### src/rtl/adr_seq_ctrl.sv
// ADR sequencer: qualifies PSU power-fail, drives ADR_TRIGGER# to the PCH,
// times the PCH response, generates ADR ACK and keeps a sticky timeout flag.
// Ports: iClk/iRst_n (async low reset), iAdrMode0/1, iAdrComplete, iArm,
//   iSlpS5_n, iPwrFail_n in; oAdrTrigger_n, oAdrAck, oAdrActive,
//   oAdrTimeout, oState[2:0] out (all registered).
module adr_seq_ctrl #(
    parameter int DEBOUNCE  = 4,
    parameter int TIMEOUT   = 2000,
    parameter int ACK_WIDTH = 4
) (
    input  logic       iClk,
    input  logic       iRst_n,
    input  logic       iAdrMode0,
    input  logic       iAdrMode1,
    input  logic       iAdrComplete,
    input  logic       iArm,
    input  logic       iSlpS5_n,
    input  logic       iPwrFail_n,
    output logic       oAdrTrigger_n,
    output logic       oAdrAck,
    output logic       oAdrActive,
    output logic       oAdrTimeout,
    output logic [2:0] oState
);

    localparam logic [2:0] S_IDLE    = 3'd0;
    localparam logic [2:0] S_ARMED   = 3'd1;
    localparam logic [2:0] S_QUAL    = 3'd2;
    localparam logic [2:0] S_TRIGGER = 3'd3;
    localparam logic [2:0] S_ACK     = 3'd4;
    localparam logic [2:0] S_DONE    = 3'd5;
    localparam logic [2:0] S_FAULT   = 3'd6;

    localparam logic [7:0]  DEB_LAST = 8'(DEBOUNCE - 1);
    localparam logic [15:0] TO_LAST  = 16'(TIMEOUT - 1);
    localparam logic [7:0]  ACK_LAST = 8'(ACK_WIDTH - 1);

    logic [2:0]  state_q, state_d;
    logic [7:0]  cnt_q, cnt_d;
    logic [15:0] timer_q, timer_d;
    logic        trig_n_q, trig_n_d;
    logic        ack_q, ack_d;
    logic        active_q, active_d;
    logic        timeout_q, timeout_d;
    logic        mode_en;

    assign mode_en = iAdrMode1 | iAdrMode0;

    // State and registered outputs
    always_ff @(posedge iClk or negedge iRst_n) begin
        if (!iRst_n) begin
            state_q   <= S_IDLE;
            cnt_q     <= '0;
            timer_q   <= '0;
            trig_n_q  <= 1'b1;
            ack_q     <= 1'b0;
            active_q  <= 1'b0;
            timeout_q <= 1'b0;
        end else begin
            state_q   <= state_d;
            cnt_q     <= cnt_d;
            timer_q   <= timer_d;
            trig_n_q  <= trig_n_d;
            ack_q     <= ack_d;
            active_q  <= active_d;
            timeout_q <= timeout_d;
        end
    end

    // Next state and counters; counters reload on each state entry
    always_comb begin
        state_d = state_q;
        cnt_d   = cnt_q;
        timer_d = timer_q;
        if (!iSlpS5_n) begin
            state_d = S_IDLE;
            cnt_d   = '0;
            timer_d = '0;
        end else begin
            unique case (state_q)
                S_IDLE: begin
                    if (iArm && mode_en) begin
                        state_d = S_ARMED;
                        cnt_d   = '0;
                    end
                end
                S_ARMED: begin
                    if (!iArm || !mode_en) begin
                        state_d = S_IDLE;
                        cnt_d   = '0;
                    end else if (!iPwrFail_n) begin
                        state_d = S_QUAL;
                        cnt_d   = 8'd1;
                    end
                end
                S_QUAL: begin
                    if (iPwrFail_n) begin
                        state_d = S_ARMED;
                        cnt_d   = '0;
                    end else if (cnt_q == DEB_LAST) begin
                        state_d = S_TRIGGER;
                        cnt_d   = '0;
                        timer_d = '0;
                    end else begin
                        cnt_d = cnt_q + 8'd1;
                    end
                end
                S_TRIGGER: begin
                    // Complete takes precedence over an expiring timer
                    if (iAdrComplete) begin
                        state_d = S_ACK;
                        cnt_d   = '0;
                        timer_d = '0;
                    end else if (timer_q == TO_LAST) begin
                        state_d = S_FAULT;
                        timer_d = '0;
                    end else begin
                        timer_d = timer_q + 16'd1;
                    end
                end
                S_ACK: begin
                    if (cnt_q == ACK_LAST) begin
                        state_d = S_DONE;
                        cnt_d   = '0;
                    end else begin
                        cnt_d = cnt_q + 8'd1;
                    end
                end
                S_DONE:  state_d = S_DONE;
                S_FAULT: state_d = S_FAULT;
                default: begin
                    state_d = S_IDLE;
                    cnt_d   = '0;
                    timer_d = '0;
                end
            endcase
        end
    end

    // Outputs decoded from the next state so they change with it
    always_comb begin
        trig_n_d  = 1'b1;
        ack_d     = 1'b0;
        active_d  = 1'b0;
        timeout_d = timeout_q | (state_d == S_FAULT);
        unique case (state_d)
            S_TRIGGER, S_DONE: begin
                trig_n_d = 1'b0;
                active_d = 1'b1;
            end
            S_ACK: begin
                trig_n_d = 1'b0;
                active_d = 1'b1;
                ack_d    = 1'b1;
            end
            default: ;
        endcase
    end

    assign oAdrTrigger_n = trig_n_q;
    assign oAdrAck       = ack_q;
    assign oAdrActive    = active_q;
    assign oAdrTimeout   = timeout_q;
    assign oState        = state_q;

endmodule
### config.mk
export PLATFORM = asap7
export DESIGN_NAME = adr_seq_ctrl
export DESIGN_NICKNAME = d
export VERILOG_FILES = /design/src/rtl/adr_seq_ctrl.sv
export SDC_FILE = /design/constraint.sdc
export NUM_CORES = 1
export LEC_CHECK = 0
export ABC_AREA = 0
export ABC_CLOCK_PERIOD_IN_PS = 405
export BUFFER_PORTS_ARGS = -buffer_cell BUFx2_ASAP7_75t_R
export CAP_MARGIN = 20
export CORE_AREA = 0.5 0.5 12.5 6.8
export CORNER = BC
export CTS_BUF_LIST = BUFx8_ASAP7_75t_R
export DETAILED_ROUTE_END_ITERATION = 16
export DIE_AREA = 0 0 13 7.3
export GPL_ROUTABILITY_DRIVEN = 0
export PLACE_DENSITY = 0.61
export SKIP_LAST_GASP = 1
export SLEW_MARGIN = 25
export SYNTH_ARGS = -nofsm -noshare
export SYNTH_HDL_FRONTEND = slang
export SYNTH_SLANG_ARGS = --single-unit
### constraint.sdc
# times in ps, capacitances in fF
create_clock -name iClk -period 405 [get_ports iClk]
set_input_delay 40.5 -clock iClk [delete_from_list [all_inputs] [get_ports iClk]]
set_output_delay 40.5 -clock iClk [all_outputs]
set_load 2 [all_outputs]
### asap7_excerpts/config.mk
# Excerpt of asap7/config.mk
# A value set with ?= is a default, which the design's own settings replace.
export DONT_USE_CELLS          = *x1p*_ASAP7* *xp*_ASAP7*
export DONT_USE_CELLS          += SDF* ICG*
export PLACE_DENSITY ?= 0.60
export MIN_ROUTING_LAYER       ?= M2
export MIN_CLK_ROUTING_LAYER   ?= M4
export MAX_ROUTING_LAYER       ?= M7
### asap7_excerpts/tech.lef
# Excerpt of asap7/lef/asap7_tech_1x_201209.lef
LAYER M1
  TYPE ROUTING ;
  DIRECTION VERTICAL ;
  PITCH 0.036 ;
  WIDTH 0.018 ;
END M1
LAYER M2
  TYPE ROUTING ;
  DIRECTION HORIZONTAL ;
  WIDTH 0.018 ;
  PITCH 0.045 0.036 ;
END M2
LAYER M3
  TYPE ROUTING ;
  DIRECTION VERTICAL ;
  PITCH 0.036 ;
  WIDTH 0.018 ;
END M3
LAYER M4
  TYPE ROUTING ;
  DIRECTION HORIZONTAL ;
  PITCH 0.048 ;
  WIDTH 0.024 ;
END M4
LAYER M5
  TYPE ROUTING ;
  DIRECTION VERTICAL ;
  PITCH 0.048 ;
  WIDTH 0.024 ;
END M5
LAYER M6
  TYPE ROUTING ;
  DIRECTION HORIZONTAL ;
  PITCH 0.064 ;
  WIDTH 0.032 ;
END M6
LAYER M7
  TYPE ROUTING ;
  DIRECTION VERTICAL ;
  PITCH 0.064 ;
  WIDTH 0.032 ;
  TYPE ROUTING ;
  DIRECTION VERTICAL ;
END M7
# Excerpt of asap7/lef/asap7sc7p5t_28_R_1x_220121a.lef
SITE asap7sc7p5t
  CLASS CORE ;
  SIZE 0.054 BY 0.270 ;
END asap7sc7p5t
### asap7_excerpts/setRC.tcl
# Excerpt of asap7/setRC.tcl
# Resistance in kohm and capacitance in fF, per um of wire. Final timing uses extracted values instead.
set_layer_rc -layer M2 -resistance 4.62311E-02 -capacitance 1.84542E-01
set_layer_rc -layer M3 -resistance 3.63251E-02 -capacitance 1.53955E-01
set_layer_rc -layer M4 -resistance 2.03083E-02 -capacitance 1.89434E-01
set_layer_rc -layer M5 -resistance 1.93005E-02 -capacitance 1.71593E-01
set_layer_rc -layer M6 -resistance 1.18619E-02 -capacitance 1.76146E-01
set_layer_rc -layer M7 -resistance 1.25311E-02 -capacitance 1.47030E-01
set_wire_rc -signal -resistance 3.23151E-02 -capacitance 1.73323E-01
set_wire_rc -clock -resistance 5.13971E-02 -capacitance 1.44549E-01
### asap7_excerpts/cells.lib
/* Excerpt of the cell library that the flow read, with its values unchanged. Cells: for some kinds
   of gate, the type with the most total area after synthesis of the first run. Some cells of the
   worst setup path after synthesis of the first run are included. Some of that path's arcs have
   their delay table, with only the index points near the path's slews and loads. Units and nominal
   conditions, the same in each file, are given once. Other cells, attributes and tables are
   omitted. */
/* asap7/lib/NLDM/asap7sc7p5t_AO_RVT_FF_nldm_211120.lib.gz */
library (asap7sc7p5t_AO_RVT_FF_nldm_211120) {
  delay_model : table_lookup;
  capacitive_load_unit (1,ff);
  leakage_power_unit : "1pW";
  time_unit : "1ps";
  voltage_unit : "1V";
  nom_temperature : 0;
  nom_voltage : 0.77;
  operating_conditions (PVT_0P77V_0C) {
    process : 1;
    temperature : 0;
    voltage : 0.77;
  }
  lu_table_template (delay_template_7x7_x1) {
    variable_1 : input_net_transition;
    variable_2 : total_output_net_capacitance;
  }
  cell (AO21x1_ASAP7_75t_R) {
    area : 0.08748;
    leakage_power () {
      value : 82.0151;
    }
    pin (Y) {
      direction : output;
      function : "(A1 * A2) + (B)";
      timing () {
        related_pin : "A2";
        timing_sense : positive_unate;
        timing_type : combinational;
        cell_fall (delay_template_7x7_x1) {
          index_1 ("10, 20, 40");
          index_2 ("0.72, 1.44, 2.88");
          values ( \
            "14.8948, 17.0571, 20.8193", \
            "17.4909, 19.6835, 23.4778", \
            "21.1703, 23.4258, 27.2584" \
          );
        }
      }
    }
    pin (A1) {
      direction : input;
      capacitance : 0.620008;
    }
    pin (A2) {
      direction : input;
      capacitance : 0.634173;
    }
    pin (B) {
      direction : input;
      capacitance : 0.634463;
    }
  }
  cell (AOI21x1_ASAP7_75t_R) {
    area : 0.11664;
    pin (Y) {
      direction : output;
      function : "(!A1 * !B) + (!A2 * !B)";
      timing () {
        related_pin : "A1";
        timing_sense : negative_unate;
        timing_type : combinational;
        cell_rise (delay_template_7x7_x1) {
          index_1 ("5, 10");
          index_2 ("2.88, 5.76");
          values ( \
            "12.7661, 20.1556", \
            "13.8955, 21.3279" \
          );
        }
      }
    }
    pin (A1) {
      direction : input;
      capacitance : 1.23979;
    }
    pin (A2) {
      direction : input;
      capacitance : 1.08977;
    }
    pin (B) {
      direction : input;
      capacitance : 1.24162;
    }
  }
}
/* asap7/lib/NLDM/asap7sc7p5t_INVBUF_RVT_FF_nldm_220122.lib.gz */
library (asap7sc7p5t_INVBUF_RVT_FF_nldm_211120) {
  lu_table_template (delay_template_7x7_x1) {
    variable_1 : input_net_transition;
    variable_2 : total_output_net_capacitance;
  }
  cell (BUFx6f_ASAP7_75t_R) {
    area : 0.1458;
    pin (Y) {
      direction : output;
      function : "A";
      timing () {
        related_pin : "A";
        timing_sense : positive_unate;
        timing_type : combinational;
        cell_fall (delay_template_7x7_x1) {
          index_1 ("10, 20, 40");
          index_2 ("2.88, 5.76");
          values ( \
            "13.3651, 14.9841", \
            "16.4406, 18.0847", \
            "20.8547, 22.59" \
          );
        }
      }
    }
    pin (A) {
      direction : input;
      capacitance : 1.33316;
    }
  }
}
/* asap7/lib/NLDM/asap7sc7p5t_OA_RVT_FF_nldm_211120.lib.gz */
library (asap7sc7p5t_OA_RVT_FF_nldm_211120) {
  cell (OAI21x1_ASAP7_75t_R) {
    area : 0.11664;
    leakage_power () {
      value : 91.5746;
    }
    pin (Y) {
      direction : output;
      function : "(!A1 * !A2) + (!B)";
    }
    pin (A1) {
      direction : input;
      capacitance : 1.23921;
    }
    pin (A2) {
      direction : input;
      capacitance : 1.07892;
    }
    pin (B) {
      direction : input;
      capacitance : 1.37889;
    }
  }
}
/* asap7/lib/NLDM/asap7sc7p5t_SIMPLE_RVT_FF_nldm_211120.lib.gz */
library (asap7sc7p5t_SIMPLE_RVT_FF_nldm_250407) {
  lu_table_template (delay_template_7x7) {
    variable_1 : input_net_transition;
    variable_2 : total_output_net_capacitance;
  }
  cell (AND3x1_ASAP7_75t_R) {
    area : 0.08748;
    cell_leakage_power : 64.4823;
    leakage_power () {
      value : 64.4823;
    }
    pin (Y) {
      direction : output;
      function : "(A * B * C)";
    }
    pin (A) {
      direction : input;
      capacitance : 0.653322;
    }
    pin (B) {
      direction : input;
      capacitance : 0.612447;
    }
    pin (C) {
      direction : input;
      capacitance : 0.645417;
    }
  }
  cell (OR3x1_ASAP7_75t_R) {
    area : 0.08748;
    cell_leakage_power : 72.8067;
    leakage_power () {
      value : 72.8067;
    }
    pin (Y) {
      direction : output;
      function : "(A) + (B) + (C)";
    }
    pin (A) {
      direction : input;
      capacitance : 0.653695;
    }
    pin (B) {
      direction : input;
      capacitance : 0.613187;
    }
    pin (C) {
      direction : input;
      capacitance : 0.646268;
    }
  }
  cell (OR5x2_ASAP7_75t_R) {
    area : 0.13122;
    pin (Y) {
      direction : output;
      function : "(A) + (B) + (C) + (D) + (E)";
      timing () {
        related_pin : "D";
        timing_sense : positive_unate;
        timing_type : combinational;
        cell_fall (delay_template_7x7) {
          index_1 ("10, 20");
          index_2 ("2.88, 5.76");
          values ( \
            "42.8022, 48.5231", \
            "44.4456, 50.171" \
          );
        }
      }
    }
    pin (A) {
      direction : input;
      capacitance : 0.567263;
    }
    pin (B) {
      direction : input;
      capacitance : 0.522543;
    }
    pin (C) {
      direction : input;
      capacitance : 0.520554;
    }
    pin (D) {
      direction : input;
      capacitance : 0.52043;
    }
    pin (E) {
      direction : input;
      capacitance : 0.562403;
    }
  }
}
/* asap7/lib/NLDM/asap7sc7p5t_SEQ_RVT_FF_nldm_220123.lib */
library (asap7sc7p5t_SEQ_RVT_FF_nldm_220123) {
  lu_table_template (delay_template_7x7) {
    variable_1 : input_net_transition;
    variable_2 : total_output_net_capacitance;
  }
  cell (DFFASRHQNx1_ASAP7_75t_R) {
    area : 0.37908;
    leakage_power () {
      value : 190.671;
    }
    pin (QN) {
      direction : output;
      function : "IQN";
      timing () {
        related_pin : "CLK";
        timing_sense : non_unate;
        timing_type : rising_edge;
        cell_fall (delay_template_7x7) {
          index_1 ("5, 10, 20");
          index_2 ("0.72, 1.44");
          values ( \
            "36.5224, 40.4407", \
            "38.0546, 41.9779", \
            "40.8568, 44.7739" \
          );
        }
      }
    }
    pin (CLK) {
      direction : input;
      capacitance : 0.503152;
    }
    pin (D) {
      direction : input;
      capacitance : 0.623429;
    }
    pin (RESETN) {
      direction : input;
      capacitance : 0.802909;
    }
    pin (SETN) {
      direction : input;
      capacitance : 1.16446;
    }
    ff (IQN,IQNN) {
      clear : "!SETN";
      clocked_on : "CLK";
      next_state : "!D";
      preset : "!RESETN";
    }
  }
}
======== Word level (Yosys, flattened, before mapping) ========
Index checks and enable logic that the tools add are counted.
cells by class
  mux-type cells .......................... 27
  bitwise logic cells ..................... 2
  add/subtract/negate cells ............... 2
  reductions and logical operators ........ 10
  equal/unequal tests ..................... 19
operators with widths
  cell                                                               number
  16-bit two-way mux                                                 5
  8-bit two-way mux                                                  7
  16-bit case mux with 3 select lines                                1
  8-bit case mux with 6 select lines                                 1
  3-bit two-way mux                                                  9
  3-bit case mux with 7 select lines                                 1
  3-bit == test, second input constant                               6
  16-bit by 1-bit adder with 16-bit output, second input constant    1
  16-bit by 11-bit == test with 1-bit output, second input constant  1
  3-bit inequality test, second input constant                       4
  3-bit by 2-bit == test with 1-bit output, second input constant    3
  8-bit by 1-bit adder with 8-bit output, second input constant      1
  8-bit by 2-bit == test with 1-bit output, second input constant    1
  5-bit OR reduction                                                 1
  2-bit inequality test, second input constant                       2
  4-bit inequality test, second input constant                       1
  4-bit AND reduction                                                1
  3-bit by 1-bit == test with 1-bit output, second input constant    1
  3-bit zero test                                                    1
  1-bit two-way mux                                                  3
  3-bit AND reduction                                                1
  3-bit OR reduction                                                 1
  1-bit zero test                                                    2
  1-bit bitwise OR                                                   2
  other kinds (3)                                                    3
word-level totals
  output and inout bits ................... 7
  register bits after elaboration ......... 31

======== Depth between registers and ports, before layout ========
Gate-level depths: netlist of the first run.
  depth after elaboration ................. 9
  depth in mapped cells ................... 8
  gate-level depth less buffers ........... 6

======== Worst setup path after synthesis of the first run ========
OpenSTA, ideal clock, no wires.
  kind .................................... reg2reg
  from .................................... register timer_q[0]
  to ...................................... register active_q, in the netlist oAdrActive
  arrival time ............................ 229.8 ps
  setup slack ............................. 160.3 ps
  stages on the path, launching flop included .. 8
  buffers on the path ..................... 1
  path through ............................ DFFASRHQNx1 -> BUFx6f -> OR4x2 -> OR4x1 -> OR5x2 -> AO21x1 -> AOI21x1 -> AO32x2
on the way
  cells in the longest elaborated chain, start to end .. 8
  elaborated cells on any way between the ends .. 10
ends and longest elaborated chain
  what                                                                       RTL line  text
  start: declaration                                                         40        logic [15:0] timer_q, timer_d;
  start signal: assignment                                                   62        timer_q <= timer_d;
  16-bit by 11-bit == test with 1-bit output *                               114       end else if (timer_q == TO_LAST) begin
  3-bit two-way mux *                                                        114
  3-bit two-way mux *                                                        110       if (iAdrComplete) begin
  3-bit case mux with 7 select lines *                                       80        unique case (state_q)
  3-bit two-way mux *                                                        75        if (!iSlpS5_n) begin
  named net state_d[2]                                                       38        logic [2:0] state_q, state_d;
  3-bit == test or 3-bit by 2-bit == test with 1-bit output (tied branches)  146       unique case (state_d)
  3-bit OR reduction (no source line) *                                      --
  1-bit two-way mux *                                                        146
  named net active_d                                                         43        logic active_q, active_d;
  end signal: assignment                                                     65        active_q <= active_d;
  end: declaration                                                           43
Mark *: on every way through the listed nets, which the timed path passes. The rest lies on a longest branch.
A chain may end at the register's enable or synchronous reset.

======== Final worst setup path of the first run ========
  from .................................... register state_q[1], in the netlist oState[1]
  to ...................................... register timer_q[5]
on the way
  cells in the longest elaborated chain, start to end .. 4
  elaborated cells on any way between the ends .. 14
ends and longest elaborated chain
  what                                                                          RTL line  text
  start: declaration                                                            38
  start signal: assignment                                                      60        state_q <= state_d;
  3-bit == test (tied with other cells)                                         80
  5-bit OR reduction (no source line)                                           --
  16-bit case mux with 3 select lines or 2-bit inequality test (tied branches)  --
  16-bit two-way mux or 3-bit AND reduction (tied branches)                     --
Several ways; a longest one is shown, not always the timed one.

======== Use of the excerpt's cells after synthesis of the first run ========
instances and area
  cell type         number  area of all instances (um2)
  DFFASRHQNx1       31      11.751
  OAI21x1           16      1.866
  AO21x1            12      1.050
  AND3x1            11      0.962
  OR3x1             11      0.962
  AOI21x1           5       0.583
  BUFx6f            1       0.146
  OR5x2             1       0.131
  other types (25)  103     9.754
  total             191     27.206

======== Cell delays on the worst setup path before layout of the first run ========
OpenSTA, ideal clock, no wires.
launch
  kind .................................... reg2reg
  clock arrival at the launching flip-flop .. 0.0 ps
arc by arc
  cell type    arc        edges         input transition (ps)  fanout  output load (fF)  cell delay (ps)  arrival at the output (ps)
  DFFASRHQNx1  CLK to QN  rise to fall  0.0                    1       1.33              38.3             38.3
  BUFx6f       A to Y     fall to fall  18.3                   6       5.34              17.3             55.6
  OR4x2        D to Y     fall to fall  8.2                    7       4.69              38.7             94.3
  OR4x1        D to Y     fall to fall  20.7                   3       1.70              31.6             125.9
  OR5x2        D to Y     fall to fall  15.3                   4       4.39              46.7             172.6
  AO21x1       A2 to Y    fall to fall  22.1                   1       1.24              19.5             192.1
  AOI21x1      A1 to Y    fall to rise  9.9                    5       3.52              15.5             207.6
  AO32x2       A3 to Y    rise to rise  26.8                   1       0.62              22.2             229.8
at the end point
  arrival time ............................ 229.8 ps
  data required time ...................... 390.2 ps
  setup slack ............................. 160.3 ps

==> impl_metrics.csv, run 1 <==
group,metric,value,unit
power,netSwitchingFraction,30.27,%
sta,worst-slew-pin-transition,125.1,ps
synth,synth.ff_latch_count,31,
clock_network,worst_skew_pair.late_latency,36,ps
layout,layout-drive-gt1-share,27.35,%
synth,synth_sequential_area_ratio,43.19,%
clock_network,cts.sinks,31,
synth,post_synth_instance_area,27.21,µm²
global_route,gr-total-overflow,0,
sta,fmax,3.722,GHz
drt,detailedRoute.firstPassIterationCount,3,
drt,avgViaCountPerCell,7.000,
layout,commonest_cells_after_routing_fill_and_taps_aside,"DFFASRHQNx1_ASAP7_75t_R (31), TIEHIx1_ASAP7_75t_R (31), INVx1_ASAP7_75t_R (17)",
drt,detailedRoute.firstIterationViolations,23,
layout,nFillCells,375,
floorplan,io-pin-count,15,
sta,timing.final.ws_setup,136.4,ps
worst_setup_path,timing.critical_path.to_type,"flip-flop",
place,number_of_buffers_inserted_by_port_buffering,14,
synth,synth-compound-area-share,22.35,%
worst_setup_path,critical_path.max_fanout,20,
global_route,grt_max_degree,32,
clock_network,clk_pin_slew_worst_paths,11,ps
drt,detail_route.wl_per_cell,1.796,µm
synth,synth_adder_area_share,0,%
clock_network,cts_tree,"done",
power,share_comb_of_total_power,11.7,%
layout,non_filler_cells_final,280,
floorplan,die-height,7.300,µm
synth,synth_comb_area_leader,"simple AND/OR/NAND/NOR gates",
drt,num_vias,1960,
sta,finalCritPeriodShare,66.33,%
floorplan,die_width,13,µm
run,maxCapViolCount,0,
sta,relSlewSlack,60.90,%
clock_network,cts-buffers-inserted,5,
clock_network,cts_root_buf,"BUFx8_ASAP7_75t_R",
worst_setup_path,worstSetupStartpointType,"flip-flop",
layout,areaGrowthSynthToFinish,15.17,%
place,place.detailed.instances,272,
floorplan,initial_core_utilization,36.71,%
synth,synth.lib_cells_used.distinct,33,
synth,average_instance_area_after_synthesis,0.1424,µm²
drt,wl,503,µm
clock_network,post-cts-setup-buffers,0,
power,vdd_drop_max,0.002223,V
place,place_worst_setup_slack,142.9,ps
sta,worst_clock_skew,1.901,ps
hold_path,holdCritPathClass,"in -> async",
global_route,grt_util_all_layers,7.230,%
place,dp.final_hpwl,364.7,µm
sta,final_max_slew_viol_count,0,
layout,antennaDiodeCount,0,
power,power.clock.fraction,55.2,%
floorplan,rows,23,
power,leakage,0.01546,µW
worst_setup_path,critPathKind,"reg -> reg",
synth,synthXorXnorAreaFrac,2.358,%
floorplan,die-area,94.90,µm²
power,design_power_total,204.5,µW
floorplan,floorplan.core_area,74.11,µm²
drt,remaining_drc_errors,0,
synth,yosys_warn_count,1,
clock_network,cts_hold_buffers,0,
clock_network,cts.htree.levels,2,
layout,fin_util,42.28,%
clock_network,post_cts_resized,0,
worst_setup_path,timing.critical_path.required,427,ps
layout,num-nets-final,241,
power,pwr_density_cell,6526,nW/µm²
global_route,number_of_global_route_vias_before_repair,1622,
global_route,first_pass_grt_wire_length,812,µm
sta,final_sum_of_negative_setup_slack,0,ps
run_status,status,"finished, final reports clean",
sta,rsz_0062_raised_after_global_routing,"false",
synth,synth_simple_gate_area_share,26.31,%
drt,antenna_violating_nets_post_route,0,
power,switching_power,61.89,µW
sta,hold_viol,0,
power,sequentialPowerShare,33.1,%
power,power_report.internal_total,142.6,µW
synth,synth_cells,191,
worst_setup_path,critPathArrivalTime,291,ps
sta,fin_crit,268.6,ps
sta,setup_viol,0,
clock_network,clockBufferDepth,2,
[power by group through the flow]
stage / combinational (µW) / clock (µW) / sequential, µW
CTS: 23.9 / 115 / 67.7
global placement: 24.0 / 0 / 69.1
floorplan: 19.2 / 0 / 68.1
finish: 24.0 / 113 / 67.7
global route: 25.4 / 119 / 67.8
detailed placement: 23.8 / 0 / 69.1
[registers in the layout (all words and copies together), names as in the netlist]
| register | count |
|---|---|
| oAdrTimeout | 1 |
| timer_q | 16 |
| oAdrActive | 1 |
| oAdrAck | 1 |
| cnt_q | 8 |
| oAdrTrigger_n | 1 |
| oState | 3 |
[cell usage after synthesis]
cell / instances / area [µm²]
DFFASRHQNx1_ASAP7_75t_R: 31 / 11.75
INVx1_ASAP7_75t_R: 17 / 0.7436
OAI21x1_ASAP7_75t_R: 16 / 1.866
AO21x1_ASAP7_75t_R: 12 / 1.050
AND3x1_ASAP7_75t_R: 11 / 0.9623
OR3x1_ASAP7_75t_R: 11 / 0.9623
OA211x2_ASAP7_75t_R: 9 / 1.050
BUFx2_ASAP7_75t_R: 8 / 0.5832
NOR2x1_ASAP7_75t_R: 8 / 0.6998
AND2x2_ASAP7_75t_R: 7 / 0.6124
AND4x1_ASAP7_75t_R: 7 / 0.7144
OR2x2_ASAP7_75t_R: 7 / 0.6124
NAND2x1_ASAP7_75t_R: 6 / 0.5249
OA21x2_ASAP7_75t_R: 6 / 0.6124
AOI21x1_ASAP7_75t_R: 5 / 0.5832
OR5x1_ASAP7_75t_R: 5 / 0.5832
XOR2x2_ASAP7_75t_R: 3 / 0.4811
AOI211x1_ASAP7_75t_R: 2 / 0.3499
AOI22x1_ASAP7_75t_R: 2 / 0.2916
NAND2x2_ASAP7_75t_R: 2 / 0.2916
NAND3x1_ASAP7_75t_R: 2 / 0.3208
OR3x2_ASAP7_75t_R: 2 / 0.2041
OR4x1_ASAP7_75t_R: 2 / 0.2041
AND3x2_ASAP7_75t_R: 1 / 0.1021
AND5x1_ASAP7_75t_R: 1 / 0.1166
AO221x1_ASAP7_75t_R: 1 / 0.1458
AO32x2_ASAP7_75t_R: 1 / 0.1312
BUFx6f_ASAP7_75t_R: 1 / 0.1458
INVx2_ASAP7_75t_R: 1 / 0.05832
OR4x2_ASAP7_75t_R: 1 / 0.1166
OR5x2_ASAP7_75t_R: 1 / 0.1312
TIEHIx1_ASAP7_75t_R: 1 / 0.04374
XNOR2x2_ASAP7_75t_R: 1 / 0.1604
[final timing paths]
check                                            from                      end  slack, ps  depth (start not counted)
worst max-delay path              oState[1]$_DFF_PN0_   timer_q[5]$_DFFE_PN0P_        136                          6
worst max register to register    oState[1]$_DFF_PN0_   timer_q[5]$_DFFE_PN0P_        136                          6
min in group iClk                            iSlpS5_n      oState[0]$_DFF_PN0_         32                          2
max in group asynchronous                      iRst_n  oAdrTrigger_n$_DFF_PN1_        343                          1
worst min-delay path                           iRst_n     oAdrActive$_DFF_PN0_         21                          1
worst min register to register  oAdrTimeout$_DFF_PN0_    oAdrTimeout$_DFF_PN0_         47                          2
[cell families (layout without fill, tap and decap cells)]
group / after synthesis / after routing
xor gates and xnor gates: 4 / 4
buffers and inverters: 27 / 40
AOI/OAI and AO/OA: 54 / 54
and+or+nand+nor: 74 / 74
DFF: 31 / 31
other: 1 / 31
[area by class of cell]
class	count	area, µm²	area share, %
Clock buffer	6	1.050	3.350
Multi-Input combinational cell	132	13.88	44.30
Sequential cell	31	11.75	37.51
Tie cell	31	1.356	4.328
Clock inverter	2	0.1312	0.4188
Timing Repair Buffer	14	1.021	3.257
Inverter	18	0.8019	2.559
Tap cell	46	1.341	4.281
[metal layers]
metal / vias up / wire [µm] / GRT usage, % / share of wire [%]
M2: 1091 / 250 / 21.13 / 50
M3: 116 / 190 / 10.17 / 38
M7: - / 0 / 0 / 0
M6: 0 / 0 / 0 / 0
M4: 17 / 52 / 2.666 / 10
M5: 0 / 10 / 1.776 / 2.0
M1: 736 / - / - / -
[through the flow]
step / hold slack [ps] / area, µm²
2_1_floorplan: 14.71 / 28.52
3_3_place_gp: 46.44 / 30.15
3_5_place_dp: 46.89 / 30.15
4_1_cts: 22.49 / 31.33
5_1_grt: 23.78 / 31.33
6_report: 21.21 / 31.33
[worst max-delay path, cell delays in order (launching register included)]
cell	delay, ps
DFFASRHQNx1_ASAP7_75t_R	66
INVx1_ASAP7_75t_R	21
AND3x1_ASAP7_75t_R	27
AOI211x1_ASAP7_75t_R	23
NOR2x1_ASAP7_75t_R	63
OR2x2_ASAP7_75t_R	32
AND3x1_ASAP7_75t_R	18
(Power assumes the default switching activity.)
==> run 2, diff against run 1 <==
--- a/config.mk
+++ b/config.mk
@@ -5,15 +5,15 @@
 export SDC_FILE = /design/constraint.sdc
 export NUM_CORES = 1
 export LEC_CHECK = 0
-export ABC_AREA = 0
-export ABC_CLOCK_PERIOD_IN_PS = 405
+export ABC_AREA = 1
+export ABC_CLOCK_PERIOD_IN_PS = 255
 export BUFFER_PORTS_ARGS = -buffer_cell BUFx2_ASAP7_75t_R
 export CAP_MARGIN = 20
-export CORE_AREA = 0.5 0.5 12.5 6.8
+export CORE_AREA = 0.5 0.5 14.2 7.6
 export CORNER = BC
 export CTS_BUF_LIST = BUFx8_ASAP7_75t_R
 export DETAILED_ROUTE_END_ITERATION = 16
-export DIE_AREA = 0 0 13 7.3
+export DIE_AREA = 0 0 14.7 8.1
 export GPL_ROUTABILITY_DRIVEN = 0
 export PLACE_DENSITY = 0.61
 export SKIP_LAST_GASP = 1
==> constraint.sdc (replaced) <==
# times in ps, capacitances in fF
create_clock -name iClk -period 255 [get_ports iClk]
set_input_delay 25.5 -clock iClk [delete_from_list [all_inputs] [get_ports iClk]]
set_output_delay 25.5 -clock iClk [all_outputs]
set_load 2 [all_outputs]
==> impl_metrics.csv, run 2 <==
group,metric,value,unit
worst_setup_path,cp_cell_sequence,"BUFx3, INVx6, NAND3x1, NOR2x1, AND2x2, OAI21x1, INVx3, AOI22x1",
global_route,m2_grt_util,19.35,%
global_route,gr-total-overflow,0,
synth,synth.ff_latch_count,31,
worst_setup_path,critical-path-slowest-cell,"DFFASRHQNx1_ASAP7_75t_R",
floorplan,io-pin-count,15,
synth,dominantRegCellSynth,"DFFASRHQNx1_ASAP7_75t_R",
sta,rsz_0062_raised_after_global_routing,"false",
floorplan,die-height,8.100,µm
floorplan,initial_core_utilization,37.21,%
layout,layout-drive-gt1-share,25.00,%
global_route,number_of_global_route_vias_before_repair,2012,
run,maxCapViolCount,0,
sta,worst-slew-pin-transition,111.9,ps
sta,relSlewSlack,65.02,%
clock_network,cts.sinks,31,
synth,post_synth_instance_area,35.55,µm²
drt,antenna_violating_nets_post_route,0,
layout,largest-register,"timer_q",
global_route,globalRoute.busiestLayer,"M2",
synth,post_synth_main_area_contributors,"DFFASRHQNx1_ASAP7_75t_R (33%), NAND2x1_ASAP7_75t_R (9.1%), OAI21x1_ASAP7_75t_R (7.2%), NOR2x1_ASAP7_75t_R (6.9%), OAI22x1_ASAP7_75t_R (5.3%)",
global_route,grt_max_degree,32,
global_route,first_pass_grt_wire_length,986,µm
layout,non_filler_cells_final,364,
worst_setup_path,critical_path.max_fanout,7,
synth,netlist_top_cells_count,"INVx1_ASAP7_75t_R (37), NAND2x1_ASAP7_75t_R (37), DFFASRHQNx1_ASAP7_75t_R (31)",
synth,share_of_async_settable_or_async_resettable_flops_after_synthesis,100.0,%
floorplan,die_width,14.70,µm
global_route,groute.layer.m4.usage,2.596,%
clock_network,cts_tree,"done",
drt,num_vias,2224,
layout,areaGrowthSynthToFinish,12.26,%
layout,design_area,39.91,µm²
clock_network,cts.htree.levels,2,
synth,average_instance_area_after_synthesis,0.1352,µm²
worst_setup_path,timing.critical_path.required,277,ps
worst_setup_path,slowest_delay,62,ps
place,post_placement_cell_area,38.64,µm²
sta,fin_crit,227.2,ps
power,pwr_density_cell,8651,nW/µm²
sta,setup_viol,0,
sta,worst_clock_skew,2.207,ps
synth,netlist.area_leader.share,33.06,%
power,vdd_drop_max,0.002194,V
synth,synth_area_leader_cell,"DFFASRHQNx1_ASAP7_75t_R",
sta,finalCritPeriodShare,89.10,%
clock_network,post_cts_resized,0,
worst_setup_path,timing.critical_path.to_type,"flip-flop",
drt,detailedRoute.firstPassIterationCount,3,
clock_network,worst_skew_pair.late_latency,36,ps
drt,avgViaCountPerCell,6.110,
floorplan,floorplan.core_area,95.53,µm²
run_status,status,"finished, final reports clean",
sta,fmax,4.401,GHz
global_route,grt_util_all_layers,6.722,%
place,place.detailed.instances,356,
layout,antennaDiodeCount,0,
synth,synth_sequential_area_ratio,33.06,%
hold_path,holdCritPathClass,"in -> async",
layout,commonest_cells_after_routing_fill_and_taps_aside,"INVx1_ASAP7_75t_R (38), NAND2x1_ASAP7_75t_R (37), DFFASRHQNx1_ASAP7_75t_R (31), TIEHIx1_ASAP7_75t_R (31), NOR2x1_ASAP7_75t_R (28)",
synth,synth.lib_cells_used.distinct,34,
place,dp.final_hpwl,474.9,µm
sta,whs,8.948,ps
layout,largest_register_ff_count,16,
clock_network,clockBufferDepth,2,
synth,synth_cells,263,
sta,hold_viol,0,
place,number_of_buffers_inserted_by_port_buffering,14,
sta,final_sum_of_negative_setup_slack,0,ps
floorplan,rows,26,
layout,fin_util,41.77,%
worst_setup_path,worstSetupStartpointType,"flip-flop",
global_route,m3_usage,9.789,%
worst_setup_path,critPathKind,"reg -> reg",
drt,detail_route.wl_per_cell,1.643,µm
layout,num-nets-final,319,
worst_setup_path,critPathArrivalTime,249,ps
clock_network,post-cts-setup-buffers,0,
power,leakage,0.02123,µW
drt,detailedRoute.firstIterationViolations,28,
layout,layout_commonest_cell,"INVx1_ASAP7_75t_R",
sta,final_max_slew_viol_count,0,
drt,wl,598,µm
clock_network,cts_hold_buffers,0,
clock_network,cts_root_buf,"BUFx8_ASAP7_75t_R",
clock_network,cts-buffers-inserted,5,
floorplan,die-area,119.1,µm²
clock_network,clk_pin_slew_worst_paths,11,ps
drt,remaining_drc_errors,0,
synth,yosys_warn_count,1,
## run 2: cell count changes in the layout (fill, tap and decap cells not counted), moves of 9 or more
cell / change
OAI22x1_ASAP7_75t_R: +13
OR3x1_ASAP7_75t_R: -11
INVx1_ASAP7_75t_R: +21
NOR2x1_ASAP7_75t_R: +20
OA211x2_ASAP7_75t_R: -9
NAND2x1_ASAP7_75t_R: +31
AO21x1_ASAP7_75t_R: -9
## run 2: worst paths after layout
check	from	to	slack, ps	cells past startpoint
min in group iClk	iSlpS5_n	oAdrActive$_DFF_PN0_	13	3
hold / removal	iRst_n	timer_q[5]$_DFFE_PN0P_	9	1
setup / recovery	oState[0]$_DFF_PN0_	cnt_q[0]$_DFFE_PN0P_	28	8
setup reg to reg	oState[0]$_DFF_PN0_	cnt_q[0]$_DFFE_PN0P_	28	8
max in group asynchronous	iRst_n	oAdrTrigger_n$_DFF_PN1_	203	1
hold reg to reg	oAdrTimeout$_DFF_PN0_	oAdrTimeout$_DFF_PN0_	38	1
## run 2: through the flow
step	total power [µW]	setup slack (ps)
floorplan	147.8	56.41
global placement	155.9	32.16
detailed placement	155.9	31.75
CTS	348.1	30.13
global route	357.5	22.26
finish	345.2	27.79
## run 2: cells by family after synthesis
family                 synth area share, %
AND/OR/NAND/NOR                      31.17
AO/OA/AOI/OAI                        19.28
buffers and inverters                9.598
flip-flops                           33.06
XOR/XNOR                             6.768
other                               0.1231
## run 2: final cells by class
type	instances	area [µm²]
Sequential cell	31	11.75
Timing Repair Buffer	17	1.283
Fill cell	494	55.62
Tie cell	31	1.356
Multi-Input combinational cell	179	20.34
Clock buffer	7	1.225
Clock inverter	1	0.04374
Tap cell	52	1.516
Inverter	46	2.391
## run 2: metal layers
metal	wire length [µm]	part of all wire (%)
M2	307	51
M3	233	39
M4	45	7.5
M5	12	2.0
M6	0	0
M7	0	0
## run 2: where the power goes
part           switching, µW  internal [µW]  total (µW)
registers               3.21            107         110
clock network           67.4            124         192
logic                   31.4           12.4        43.8
## run 2: critical path, delay by kind of cell (launching register included)
kind	cells	cell delay (ps)
DFF	1	62
and+or+nand+nor	3	54
AOI/OAI and AO/OA	2	47
buffers and inverters	3	47
